**config.mk**
```make
export PLATFORM = asap7
export DESIGN_NAME = dual_issue_unit
export DESIGN_NICKNAME = d
export VERILOG_FILES = /design/src/rtl/superscalar_pkg.sv /design/src/rtl/issue_pair_check.sv /design/src/rtl/dual_issue_unit.sv
export SDC_FILE = /design/constraint.sdc
export NUM_CORES = 1
export LEC_CHECK = 0
export ABC_AREA = 1
export BUFFER_PORTS_ARGS = -buffer_cell BUFx4_ASAP7_75t_R
export CELL_PAD_IN_SITES_DETAIL_PLACEMENT = 1
export CELL_PAD_IN_SITES_GLOBAL_PLACEMENT = 1
export CORE_MARGIN = 2
export CORE_UTILIZATION = 45
export CORNER = WC
export CTS_CLUSTER_SIZE = 30
export DETAILED_ROUTE_END_ITERATION = 8
export PLACE_DENSITY_LB_ADDON = 0.1
export SLEW_MARGIN = 25
export SYNTH_ARGS = -nofsm -noshare
export SYNTH_HDL_FRONTEND = slang
export SYNTH_HIERARCHICAL = 1
export SYNTH_MINIMUM_KEEP_SIZE = 0
export SYNTH_SLANG_ARGS = --single-unit
```
**constraint.sdc**
```tcl
# times in ps, capacitances in fF
create_clock -name clk -period 970 [get_ports clk]
set_clock_uncertainty 10 [all_clocks]
set_input_delay 48.5 -clock clk [delete_from_list [all_inputs] [get_ports clk]]
set_output_delay 48.5 -clock clk [all_outputs]
set_load 1 [all_outputs]
```
**src/rtl/superscalar_pkg.sv**
```systemverilog
// rtl/superscalar_pkg.sv - opcodes, NOP and queue entry type shared by the dual-issue front end
package superscalar_pkg;

  localparam logic [6:0] OP_RTYPE  = 7'b0110011;
  localparam logic [6:0] OP_ITYPE  = 7'b0010011;
  localparam logic [6:0] OP_LOAD   = 7'b0000011;
  localparam logic [6:0] OP_STORE  = 7'b0100011;
  localparam logic [6:0] OP_BRANCH = 7'b1100011;
  localparam logic [6:0] OP_JAL    = 7'b1101111;
  localparam logic [6:0] OP_JALR   = 7'b1100111;
  localparam logic [6:0] OP_LUI    = 7'b0110111;
  localparam logic [6:0] OP_AUIPC  = 7'b0010111;

  localparam logic [31:0] NOP_INSTR = 32'h0000_0013;

  localparam int IQ_XLEN = 32;

  typedef struct packed {
    logic [31:0]        instr;
    logic [IQ_XLEN-1:0] pc;
  } iq_entry_t;

  function automatic logic writes_rd(input logic [6:0] op);
    return op inside {OP_RTYPE, OP_ITYPE, OP_LOAD, OP_LUI, OP_AUIPC, OP_JAL, OP_JALR};
  endfunction

  function automatic logic reads_rs1(input logic [6:0] op);
    return op inside {OP_RTYPE, OP_ITYPE, OP_LOAD, OP_STORE, OP_BRANCH, OP_JALR};
  endfunction

  function automatic logic reads_rs2(input logic [6:0] op);
    return op inside {OP_RTYPE, OP_STORE, OP_BRANCH};
  endfunction

  function automatic logic is_mem(input logic [6:0] op);
    return op inside {OP_LOAD, OP_STORE};
  endfunction

  function automatic logic is_ctrl(input logic [6:0] op);
    return op inside {OP_BRANCH, OP_JAL, OP_JALR};
  endfunction

endpackage

```
**src/rtl/issue_pair_check.sv**
```systemverilog
// rtl/issue_pair_check.sv - decides whether the younger instruction may issue alongside the older one
module issue_pair_check
  import superscalar_pkg::*;
(
  input  logic [31:0] instr0,
  input  logic [31:0] instr1,
  output logic        pairable
);

  logic [6:0] opc0, opc1;
  logic [4:0] rd0, rd1, rs1_1, rs2_1;
  logic       rd0_live, ctrl0, mem_pair, raw, waw;
  logic       unused_bits;

  assign opc0  = instr0[6:0];
  assign opc1  = instr1[6:0];
  assign rd0   = instr0[11:7];
  assign rd1   = instr1[11:7];
  assign rs1_1 = instr1[19:15];
  assign rs2_1 = instr1[24:20];

  // x0 is never a real destination, so it cannot create a dependency
  assign rd0_live = writes_rd(opc0) && (rd0 != 5'd0);
  assign ctrl0    = is_ctrl(opc0);
  assign mem_pair = is_mem(opc0) && is_mem(opc1);
  assign raw      = rd0_live && ((reads_rs1(opc1) && (rs1_1 == rd0)) ||
                                 (reads_rs2(opc1) && (rs2_1 == rd0)));
  assign waw      = rd0_live && writes_rd(opc1) && (rd1 == rd0);

  assign pairable = !(ctrl0 || mem_pair || raw || waw);

  assign unused_bits = ^{instr0[31:12], instr1[31:25], instr1[14:12]};

endmodule

```
**src/rtl/dual_issue_unit.sv**
```systemverilog
// rtl/dual_issue_unit.sv - instruction queue with one/two-wide in-order issue; DUAL_ISSUE_EN enables lane 1
module dual_issue_unit
  import superscalar_pkg::*;
#(
  parameter int QDEPTH = 4,
  parameter int XLEN   = 32
) (
  input  logic            clk,
  input  logic            reset,
  input  logic            fetch_valid,
  output logic            fetch_ready,
  input  logic [31:0]     fetch_instr0,
  input  logic [31:0]     fetch_instr1,
  input  logic [XLEN-1:0] fetch_pc,
  input  logic            flush,
  input  logic            issue_ready,
  output logic            lane0_valid,
  output logic            lane1_valid,
  output logic [31:0]     lane0_instr,
  output logic [31:0]     lane1_instr,
  output logic [XLEN-1:0] lane0_pc,
  output logic [XLEN-1:0] lane1_pc,
  output logic [6:0]      op0,
  output logic [6:0]      op1,
  output logic [2:0]      funct3_0,
  output logic [2:0]      funct3_1,
  output logic            funct7b5_0,
  output logic            funct7b5_1
);

  localparam int PW = $clog2(QDEPTH);
  localparam int CW = PW + 1;

  logic [31:0]     q_instr [QDEPTH];
  logic [XLEN-1:0] q_pc    [QDEPTH];

  logic [PW-1:0] wr_ptr, rd_ptr, wr_ptr1;
  logic [CW-1:0] count;
  logic          push;
  logic [1:0]    pop_n;

  assign wr_ptr1 = wr_ptr + 1'b1;

  // Only the registered count is used, so a same-cycle pop never frees room early
  assign fetch_ready = reset && !flush && (count <= CW'(QDEPTH - 2));
  assign push        = fetch_valid && fetch_ready;
  assign lane0_valid = (count != '0) && !flush;

`ifdef DUAL_ISSUE_EN
  logic [PW-1:0] rd_ptr1;
  logic          pairable;

  assign rd_ptr1 = rd_ptr + 1'b1;

  issue_pair_check u_pair_check (
    .instr0   (q_instr[rd_ptr]),
    .instr1   (q_instr[rd_ptr1]),
    .pairable (pairable)
  );

  assign lane1_valid = lane0_valid && (count >= CW'(2)) && pairable;
  assign lane1_instr = lane1_valid ? q_instr[rd_ptr1] : NOP_INSTR;
  assign lane1_pc    = lane1_valid ? q_pc[rd_ptr1]    : '0;
`else
  assign lane1_valid = 1'b0;
  assign lane1_instr = NOP_INSTR;
  assign lane1_pc    = '0;
`endif

  assign pop_n = (issue_ready && lane0_valid) ? (lane1_valid ? 2'd2 : 2'd1) : 2'd0;

  always_ff @(posedge clk or negedge reset) begin
    if (!reset) begin
      wr_ptr <= '0;
      rd_ptr <= '0;
      count  <= '0;
    end else if (flush) begin
      wr_ptr <= '0;
      rd_ptr <= '0;
      count  <= '0;
    end else begin
      wr_ptr <= wr_ptr + (push ? PW'(2) : PW'(0));
      rd_ptr <= rd_ptr + PW'(pop_n);
      count  <= count + (push ? CW'(2) : CW'(0)) - CW'(pop_n);
    end
  end

  // Payload needs no reset: an entry is only read once count says it was written
  always_ff @(posedge clk) begin
    if (push) begin
      q_instr[wr_ptr]  <= fetch_instr0;
      q_instr[wr_ptr1] <= fetch_instr1;
      q_pc[wr_ptr]     <= fetch_pc;
      q_pc[wr_ptr1]    <= fetch_pc + XLEN'(4);
    end
  end

  assign lane0_instr = lane0_valid ? q_instr[rd_ptr] : NOP_INSTR;
  assign lane0_pc    = lane0_valid ? q_pc[rd_ptr]    : '0;

  assign op0        = lane0_instr[6:0];
  assign funct3_0   = lane0_instr[14:12];
  assign funct7b5_0 = lane0_instr[30];
  assign op1        = lane1_instr[6:0];
  assign funct3_1   = lane1_instr[14:12];
  assign funct7b5_1 = lane1_instr[30];

endmodule
```
==> impl_metrics.env, run 1 <==
export IMPL_seq_power_share_pct=46.7
export IMPL_route_m4_wl_um=430
export IMPL_criticalPathCategory="flip-flop to output port"
export IMPL_synth_simple_gate_area_share_pct=16.8
export IMPL_rows=75
export IMPL_place_gp_congestion=0.567
export IMPL_reg2reg_to="q_instr[1][16]$_DFFE_PP_"
export IMPL_dp_hpwl_um=3110
export IMPL_p_clk_share_pct=22.2
export IMPL_grt_pass1_wl_um=7830
export IMPL_synth_xor_area_share_pct=2.39
export IMPL_grt_max_degree=88
export IMPL_synth_compound_area_share_pct=30.3
export IMPL_antenna_left=0
export IMPL_wl_per_cell_um=2.45
export IMPL_end_kind="output port"
export IMPL_area_growth_pct=24.1
export IMPL_synth_seq_area_share_pct=40.3
export IMPL_final_cells=2118
export IMPL_grt_ovfl_total=0
export IMPL_rsz0062_at_grt="no"
export IMPL_m3_length_um=2600
export IMPL_vias=14400
export IMPL_path_clk_slew_ps=22
export IMPL_synth_area_um2=188
export IMPL_leakage_nw=2830
export IMPL_synthArstFlopShare_pct=2.33
export IMPL_wl_m2_um=1920
export IMPL_ys_ff_latch=258
export IMPL_p_int_uw=690
export IMPL_layout_nets=2048
export IMPL_cts_root_buf="BUFx4"
export IMPL_arrival_ps=661
export IMPL_synth_comb_area_leader="compound AO/OA/AOI/OAI gates"
export IMPL_cap_viol_max_count=0
export IMPL_grt_use_total_pct=10.2
export IMPL_power_share_combinational_pct=31.1
export IMPL_ff2ff_path_depth=8
export IMPL_p_switching_uw=263
export IMPL_status="finished clean"
export IMPL_ir_drop_uv=1340
export IMPL_slew_headroom_pct=16.6
export IMPL_dr_first_iter_drc_count=268
export IMPL_start_kind="flip-flop"
export IMPL_port_buffers=177
export IMPL_yosysTopAreaCell="DFFHQNx1"
export IMPL_power_density_nw_per_um2=4100
export IMPL_cp_required_ps=912
export IMPL_yosysWarnings=32
export IMPL_cts_resized=0
export IMPL_die_area_um2=597
export IMPL_setup_violations_final=0
export IMPL_hold_viol_final=0
export IMPL_clk_latency_ps=140
export IMPL_htreeDepth=2
export IMPL_synth_area_leaders="DFFHQNx1 (39%), AO21x1 (22%), NOR2x1 (11%)"
export IMPL_syn_inst=1478
export IMPL_cts_tree="built"
export IMPL_startpoint="rd_ptr[0]$_DFF_PN0_"
export IMPL_cts_sinks=258
export IMPL_tightest_slew_ps=267
export IMPL_routed_via_density=6.82
export IMPL_first_pass_iters=4
export IMPL_swShare_pct=27.5
export IMPL_finalSetupTns_ps=0
export IMPL_grt_pass1_vias=14300
export IMPL_whs_ps=10.1
export IMPL_synth_cell_types=27
export IMPL_die_y_um=24.4
export IMPL_routed_wl_um=5190
export IMPL_endpoint="lane0_instr[2]"
export IMPL_synth_fa_ha_area_share_pct=0
export IMPL_worstHoldStart="fetch_pc[31]"
export IMPL_min_path_type="input port to flip-flop"
export IMPL_cts_setup_buffers=0
export IMPL_min_path_cells=6
export IMPL_syn_avg_cell_area_um2=0.127
export IMPL_num_antenna_cells=0
export IMPL_drive_gt1_share_pct=34.1
export IMPL_total_power_uw=956
export IMPL_drc_errors=0
export IMPL_highest_layer="M5"
export IMPL_start_util_pct=45.6
export IMPL_synthFlopType="DFFHQNx1"
export IMPL_die_x_um=24.4
export IMPL_cts_made_buffers=35
export IMPL_final_max_slew_viol_count=0
export IMPL_max_freq_mhz=1390
export IMPL_clk_path_buf_depth=3
export IMPL_placedCellCount=1704
export IMPL_period_minus_slack_ps=719
export IMPL_ioPinCount=254
export IMPL_ff2ff_setup_slack_ps=331
export IMPL_core_um2=412
export IMPL_timing_rr_start="count[0]$_DFF_PN0_"
export IMPL_synth_top_area_share_pct=39.1
export IMPL_period_share_pct=74.2
export IMPL_path_max_fanout=87
export IMPL_final_util_pct=56.6
## registers in the layout (all words and copies together), names as in the netlist
name	flops
count	3
q_pc	124
wr_ptr	1
rd_ptr	2
q_instr	128
## worst min-delay path by stage
stage / end
3_5_place_dp: count[2]$_DFF_PN0_
3_3_place_gp: wr_ptr[1]$_DFF_PN0_
6_report: q_pc[1][31]$_DFFE_PP_
5_1_grt: q_pc[2][12]$_DFFE_PP_
2_1_floorplan: count[0]$_DFF_PN0_
4_1_cts: q_pc[0][24]$_DFFE_PP_
## per-layer routing
metal  global-route usage [%]  vias to the layer above
M6                          0                        0
M2                       21.3                     7840
M5                       2.83                        0
M1                          -                     5719
M7                          0                        -
M4                       3.09                      196
M3                       22.1                      680
## per-stage QoR
| step | worst slack (ps) | area (um^2) |
|---|---|---|
| final | 251 | 233 |
| after global routing | 214 | 233 |
| after CTS | 256 | 231 |
| after detailed placement | 355 | 198 |
| after global placement | 360 | 198 |
| after floorplan | 544 | 191 |
## power groups by stage
stage / logic (mW) / clock network (mW) / registers, mW
floorplan: 0.218 / 0 / 0.446
detailed placement: 0.256 / 0 / 0.453
CTS: 0.294 / 0.214 / 0.446
global placement: 0.253 / 0 / 0.453
finish: 0.298 / 0.212 / 0.446
global route: 0.314 / 0.224 / 0.451
## synth_stat cells, types with 8 or more instances
master	instances
AO21x1	475
DFFHQNx1	252
NOR2x1	233
BUFx2	147
AOI21x1	78
NAND2x1	58
OAI21x1	46
BUFx3	35
INVx1	34
AND2x2	22
XOR2x2	19
AND3x1	16
BUFx12f	11
XNOR2x2	9
NAND3x1	8
## worst max-delay path, cell delays in order, from the launching register on
cell	delay [ps]
DFFASRHQNx1	105
BUFx3	92
BUFx6f	109
AO21x1	57
AO21x1	28
AOI21x1	28
BUFx4	64
## final cells by class
class	instances	area (um^2)
Tap cell	150	4.37
Multi-Input combinational cell	982	93.0
Tie cell	82	3.59
Fill cell	3035	179
Inverter	38	1.82
Sequential cell	258	75.8
Clock buffer	58	8.33
Timing Repair Buffer	550	46.4
## placed cells by master, fill, tap and decap left out, drive strengths merged
cell       count
AO221          3
DFFHQN       252
XOR2          19
TIEHI         12
AND3          18
NOR3           5
OA21           5
TIELO         70
OAI21         46
XNOR2          9
BUF          608
AND2          22
AOI21         78
AO21         475
AND4           1
INV           38
NAND2         58
DFFASRHQN      6
NOR2         233
NAND3          8
OR3            2
## cell families after synthesis
family	Yosys count
xor gates and xnor gates	28
other	2
AOI/OAI and AO/OA	607
buffers and inverters	236
DFF	258
and+or+nand+nor	347
## timing repair
| item | CTS | global route |
|---|---|---|
| hold buffers | 335 | 17 |
| hold endpoints to repair | 264 | 29 |
| endpoints found under the setup margin | 0 | 0 |
(Power assumes the default switching activity.)
==> run 2, diff against run 1 <==
ABC_AREA = 0   (was 1)
CORE_UTILIZATION = 44   (was 45)
clock period = 730 ps   (was 970 ps; I/O delays follow)
==> impl_metrics.env, run 2 <==
export IMPL_path_max_fanout=35
export IMPL_criticalPathCategory="flip-flop to output port"
export IMPL_status="finished clean"
export IMPL_synthFlopType="DFFHQNx1"
export IMPL_port_buffers=177
export IMPL_ioPinCount=254
export IMPL_setup_violations_final=0
export IMPL_cts_made_buffers=35
export IMPL_synth_xor_area_share_pct=2.77
export IMPL_cts_root_buf="BUFx4"
export IMPL_core_um2=416
export IMPL_num_antenna_cells=0
export IMPL_synth_compound_area_share_pct=24.7
export IMPL_stdcell_area_um2=237
export IMPL_synth_cell_types=32
export IMPL_grt_ovfl_total=0
export IMPL_slew_headroom_pct=30.1
export IMPL_start_util_pct=45.0
export IMPL_post_synth_top_count_cell="DFFHQNx1"
export IMPL_cp_required_ps=684
export IMPL_clk_path_buf_depth=3
export IMPL_final_common_cell="BUFx2"
export IMPL_whs_ps=9.32
export IMPL_clk_latency_ps=136
export IMPL_timing_final_ws_setup_ps=73.0
export IMPL_drc_errors=0
export IMPL_rows=75
export IMPL_syn_inst=1507
export IMPL_cap_viol_max_count=0
export IMPL_cts_sinks=258
export IMPL_htreeDepth=2
export IMPL_area_growth_pct=26.8
export IMPL_finalSetupTns_ps=0
export IMPL_synthArstFlopShare_pct=2.33
export IMPL_routed_wl_um=4970
export IMPL_max_freq_mhz=1520
export IMPL_place_gp_congestion=0.539
export IMPL_grt_max_degree=87
export IMPL_yosysWarnings=32
export IMPL_cts_tree="built"
export IMPL_final_max_slew_viol_count=0
export IMPL_dpl_cell_area_um2=200
export IMPL_min_path_type="input port to flip-flop"
export IMPL_path_clk_slew_ps=23
export IMPL_first_pass_iters=4
export IMPL_die_x_um=24.6
export IMPL_cts_resized=0
export IMPL_place_ws_ps=190
export IMPL_yosysTopAreaCell="DFFHQNx1"
export IMPL_routed_via_density=6.74
export IMPL_wl_per_cell_um=2.30
export IMPL_final_cell_mix="BUFx2 (362), DFFHQNx1 (252), AO21x1 (209)"
export IMPL_antenna_left=0
export IMPL_synth_comb_area_leader="compound AO/OA/AOI/OAI gates"
export IMPL_synth_fa_ha_area_share_pct=0
export IMPL_ir_drop_uv=1570
export IMPL_synth_area_leaders="DFFHQNx1 (39%), AO21x1 (9.8%), NAND2x1 (8.0%)"
export IMPL_period_minus_slack_ps=657
export IMPL_largest_reg_flops=128
export IMPL_grt_pass1_vias=14000
export IMPL_total_power_mw=1.07
export IMPL_synth_top_area_share_pct=39.3
export IMPL_layout_nets=2086
export IMPL_fill_cells=3083
export IMPL_vias=14500
export IMPL_period_share_pct=90.0
export IMPL_die_area_um2=606
export IMPL_grt_pass1_wl_um=7580
export IMPL_synth_area_um2=187
export IMPL_ys_ff_latch=258
export IMPL_synth_simple_gate_area_share_pct=20.5
export IMPL_dp_hpwl_um=3030
export IMPL_grt_use_total_pct=9.54
export IMPL_leakage_nw=3150
export IMPL_die_y_um=24.6
export IMPL_synth_seq_area_share_pct=40.5
export IMPL_drive_gt1_share_pct=47.8
export IMPL_regMostFlops="q_instr"
export IMPL_start_kind="flip-flop"
export IMPL_top_regs="q_instr: 128 flops, q_pc: 124 flops, count: 3 flops"
export IMPL_rsz0062_at_grt="no"
export IMPL_end_kind="output port"
export IMPL_arrival_ps=610
export IMPL_dr_first_iter_drc_count=332
export IMPL_hold_viol_final=0
export IMPL_tightest_slew_ps=224
export IMPL_syn_avg_cell_area_um2=0.124
export IMPL_power_density_nw_per_um2=4490
export IMPL_synthTopCellsByCount="DFFHQNx1 (252), AO21x1 (209), NAND2x1 (170)"
run 2: cell types whose count changed in the layout (fill, tap and decap cells not counted), moves of 100 or more:
| cell | change |
|---|---|
| OA211x2 | +126 |
| NOR2x1 | -111 |
| OA21x2 | +119 |
| AO21x1 | -266 |
| INVx1 | +100 |
| NAND2x1 | +112 |
run 2: logic make-up after synthesis:
logic type / Yosys count
buffers and inverters: 329
other: 2
flip-flops: 258
AO/OA/AOI/OAI: 464
AND/OR/NAND/NOR: 422
XOR/XNOR: 32
run 2: stage by stage:
stage | std cells | utilization (%)
2_1_floorplan | 1587 | -
3_5_place_dp | 1741 | 48.0
5_1_grt | 2159 | 57.1
6_report | 2159 | 57.1
3_3_place_gp | 1741 | 48.0
4_1_cts | 2130 | 55.8
run 2: path summary, 6_finish.rpt:
kind / from / end / slack [ps] / cells after the start
max: rd_ptr[0]$_DFF_PN0_ / lane0_pc[26] / 73 / 7
min: fetch_valid / count[2]$_DFF_PN0_ / 9 / 5
max reg2reg: count[0]$_DFF_PN0_ / q_pc[2][25]$_DFFE_PP_ / 192 / 9
min reg2reg: q_pc[2][2]$_DFFE_PP_ / q_pc[2][2]$_DFFE_PP_ / 70 / 1
max in group asynchronous: reset / rd_ptr[1]$_DFF_PN0_ / 661 / 6
min in group asynchronous: reset / rd_ptr[0]$_DFF_PN0_ / 20 / 6
run 2: repair_timing:
item | CTS | global route
setup buffers | 0 | 0
endpoints found under the hold margin | 260 | 12
endpoints found under the setup margin | 0 | 0
hold buffers | 328 | 11
run 2: area by class of cell:
class                   count  area (um^2)  share of cell area [%]
repair buffers            556         49.4                    20.8
clock buffers              61         8.34                    3.52
multi-input cells         918         89.8                    37.9
inverters                 134         5.92                    2.50
well taps                 150         4.37                    1.84
tie cells                  82         3.59                    1.51
flip-flops and latches    258         75.8                    31.9
run 2: report_power, final:
group / internal (mW) / switching [mW] / leakage (nW)
Clock: 0.160 / 0.119 / 147
Sequential: 0.460 / 0.0463 / 789
Combinational: 0.173 / 0.104 / 2220
run 2: worst max-delay path, stage by stage, from the launching register on:
cell and delay [ps]:
DFFASRHQNx1 119, BUFx5 83, BUFx16f 54, BUFx12f 45, NAND2x1 17, OA211x2 53
OA21x2 39, BUFx4 40
run 2: metal layers:
layer	share of wire (%)	wire, um	GRT usage [%]	up-vias
M2	38	1910	20.3	7892
M1	-	-	-	5784
M4	7.8	389	2.95	196
M7	0	0	0	-
M3	49	2440	20.2	669
M6	0	0	0	0
M5	4.5	223	2.78	0
==> run 3, diff against run 2 <==
clock period = 650 ps   (was 730 ps; I/O delays follow)
==> impl_metrics.env, run 3 (same netlist as run 2, synthesis figures left out) <==
export IMPL_grt_use_total_pct=9.80
export IMPL_leakage_nw=3110
export IMPL_ioPinCount=254
export IMPL_route_m4_wl_um=436
export IMPL_slew_headroom_pct=28.8
export IMPL_clk_path_buf_depth=3
export IMPL_p_switching_uw=304
export IMPL_arrival_ps=572
export IMPL_layout_nets=2142
export IMPL_worstHoldStart="fetch_instr0[2]"
export IMPL_hold_viol_final=0
export IMPL_status="finished clean"
export IMPL_grt_pass1_vias=14500
export IMPL_min_path_type="input port to flip-flop"
export IMPL_drive_gt1_share_pct=49.2
export IMPL_placedCellCount=1750
export IMPL_setup_violations_final=0
export IMPL_tightest_slew_ps=228
export IMPL_p_clk_share_pct=25.5
export IMPL_timing_final_ws_setup_ps=35.8
export IMPL_period_minus_slack_ps=614
export IMPL_final_cell_mix="BUFx2 (426), DFFHQNx1 (252), AO21x1 (209)"
export IMPL_place_gp_congestion=0.539
export IMPL_grt_ovfl_total=0
export IMPL_cap_viol_max_count=0
export IMPL_final_max_slew_viol_count=0
export IMPL_core_um2=416
export IMPL_area_growth_pct=27.5
export IMPL_timing_rr_start="count[0]$_DFF_PN0_"
export IMPL_swShare_pct=25.5
export IMPL_routed_via_density=6.75
export IMPL_routed_wl_um=5210
export IMPL_period_share_pct=94.5
export IMPL_drc_errors=0
export IMPL_htreeDepth=2
export IMPL_cts_tree="built"
export IMPL_power_share_combinational_pct=26.7
export IMPL_stdcell_area_um2=238
export IMPL_start_kind="flip-flop"
export IMPL_antenna_left=0
export IMPL_dpl_cell_area_um2=201
export IMPL_rows=75
export IMPL_ff2ff_path_depth=7
export IMPL_path_clk_slew_ps=22
export IMPL_first_pass_iters=4
export IMPL_dr_first_iter_drc_count=331
export IMPL_dp_hpwl_um=3120
export IMPL_wl_per_cell_um=2.36
export IMPL_start_util_pct=45.0
export IMPL_seq_power_share_pct=47.8
export IMPL_cts_sinks=258
export IMPL_ff2ff_setup_slack_ps=101
export IMPL_grt_max_degree=69
export IMPL_ir_drop_uv=1610
export IMPL_p_int_uw=885
export IMPL_die_area_um2=606
export IMPL_top_regs="q_instr: 128 flops, q_pc: 124 flops, count: 3 flops"
export IMPL_rsz0062_at_grt="no"
export IMPL_m3_length_um=2570
export IMPL_cp_required_ps=608
export IMPL_criticalPathCategory="flip-flop to output port"
export IMPL_place_ws_ps=132
export IMPL_num_antenna_cells=0
export IMPL_end_kind="output port"
export IMPL_path_max_fanout=51
export IMPL_cts_made_buffers=35
export IMPL_vias=14900
export IMPL_wl_m2_um=1960
export IMPL_die_x_um=24.6
export IMPL_finalSetupTns_ps=0
export IMPL_min_path_cells=5
export IMPL_final_cells=2211
export IMPL_max_freq_mhz=1630
export IMPL_grt_pass1_wl_um=7760
export IMPL_port_buffers=177
export IMPL_die_y_um=24.6
export IMPL_cts_root_buf="BUFx4"
export IMPL_final_common_cell="BUFx2"
export IMPL_reg2reg_to="q_instr[0][22]$_DFFE_PP_"
export IMPL_regMostFlops="q_instr"
export IMPL_min_to="q_instr[2][2]$_DFFE_PP_"
export IMPL_power_density_nw_per_um2=5000
export IMPL_clk_latency_ps=139
export IMPL_largest_reg_flops=128
==> run 3: cell count changes in the layout (fill, tap and decap cells not counted), moves of 3 or more <==
| cell | before | now |
|---|---|---|
| BUFx6f | 2 | 6 |
| BUFx2 | 362 | 426 |
| BUFx5 | 3 | 6 |
| BUFx4f | 11 | 5 |
| BUFx12f | 7 | 2 |
| BUFx16f | 6 | 0 |
==> run 3: timing repair <==
item	CTS	global route
endpoints found under the hold margin	264	40
hold buffers	362	40
endpoints found under the setup margin	23	15
gates resized for setup	1	2
setup buffers	0	0
==> run 3: metrics by stage <==
step	hold slack [ps]	total power, mW	utilization, %
after CTS	-45.1	1.19	56.5
after global placement	28.8	0.839	48.3
after global routing	0.127	1.23	57.4
after floorplan	-5.75	0.804	-
after detailed placement	28.9	0.842	48.3
final	11.7	1.19	57.4
==> run 3: power by group through the flow <==
stage | Sequential [mW] | Clock [mW] | Combinational [mW]
2_1_floorplan | 0.576 | 0 | 0.228
3_3_place_gp | 0.580 | 0 | 0.259
3_5_place_dp | 0.581 | 0 | 0.261
4_1_cts | 0.570 | 0.308 | 0.309
5_1_grt | 0.575 | 0.322 | 0.335
6_report | 0.570 | 0.304 | 0.318
==> run 3: routing by layer <==
metal  track usage [%]  share of wire (%)
M3                20.6                 49
M4                3.12                8.4
M6                   0                  0
M7                   0                  0
M2                20.5                 38
M5                3.31                4.7
==> run 3: how the worst max path moves through the flow <==
stage | start | to | cells after the start
6_report | rd_ptr[0]$_DFF_PN0_ | lane0_pc[14] | 5
5_1_grt | rd_ptr[0]$_DFF_PN0_ | lane0_pc[4] | 5
2_1_floorplan | count[0]$_DFF_PN0_ | q_pc[3][19]$_DFFE_PP_ | 7
3_5_place_dp | count[0]$_DFF_PN0_ | q_pc[2][0]$_DFFE_PP_ | 6
4_1_cts | count[2]$_DFF_PN0_ | op0[2] | 6
3_3_place_gp | count[0]$_DFF_PN0_ | q_pc[2][0]$_DFFE_PP_ | 6
==> run 3: cell type report <==
cell class,count,area [um^2]
inverter,134,5.95
sequential,258,75.8
fill,3174,177
clock buffer,57,7.92
timing repair buffer,612,51.0
tap,150,4.37
multi-input combinational,918,89.8
tie,82,3.59
==> run 3: critical path, cell delays in order (launching register included) <==
cell and delay (ps):
DFFASRHQNx1 137, BUFx5 108, NAND2x1 25, OA211x2 59, OA21x2 39, BUFx4 40
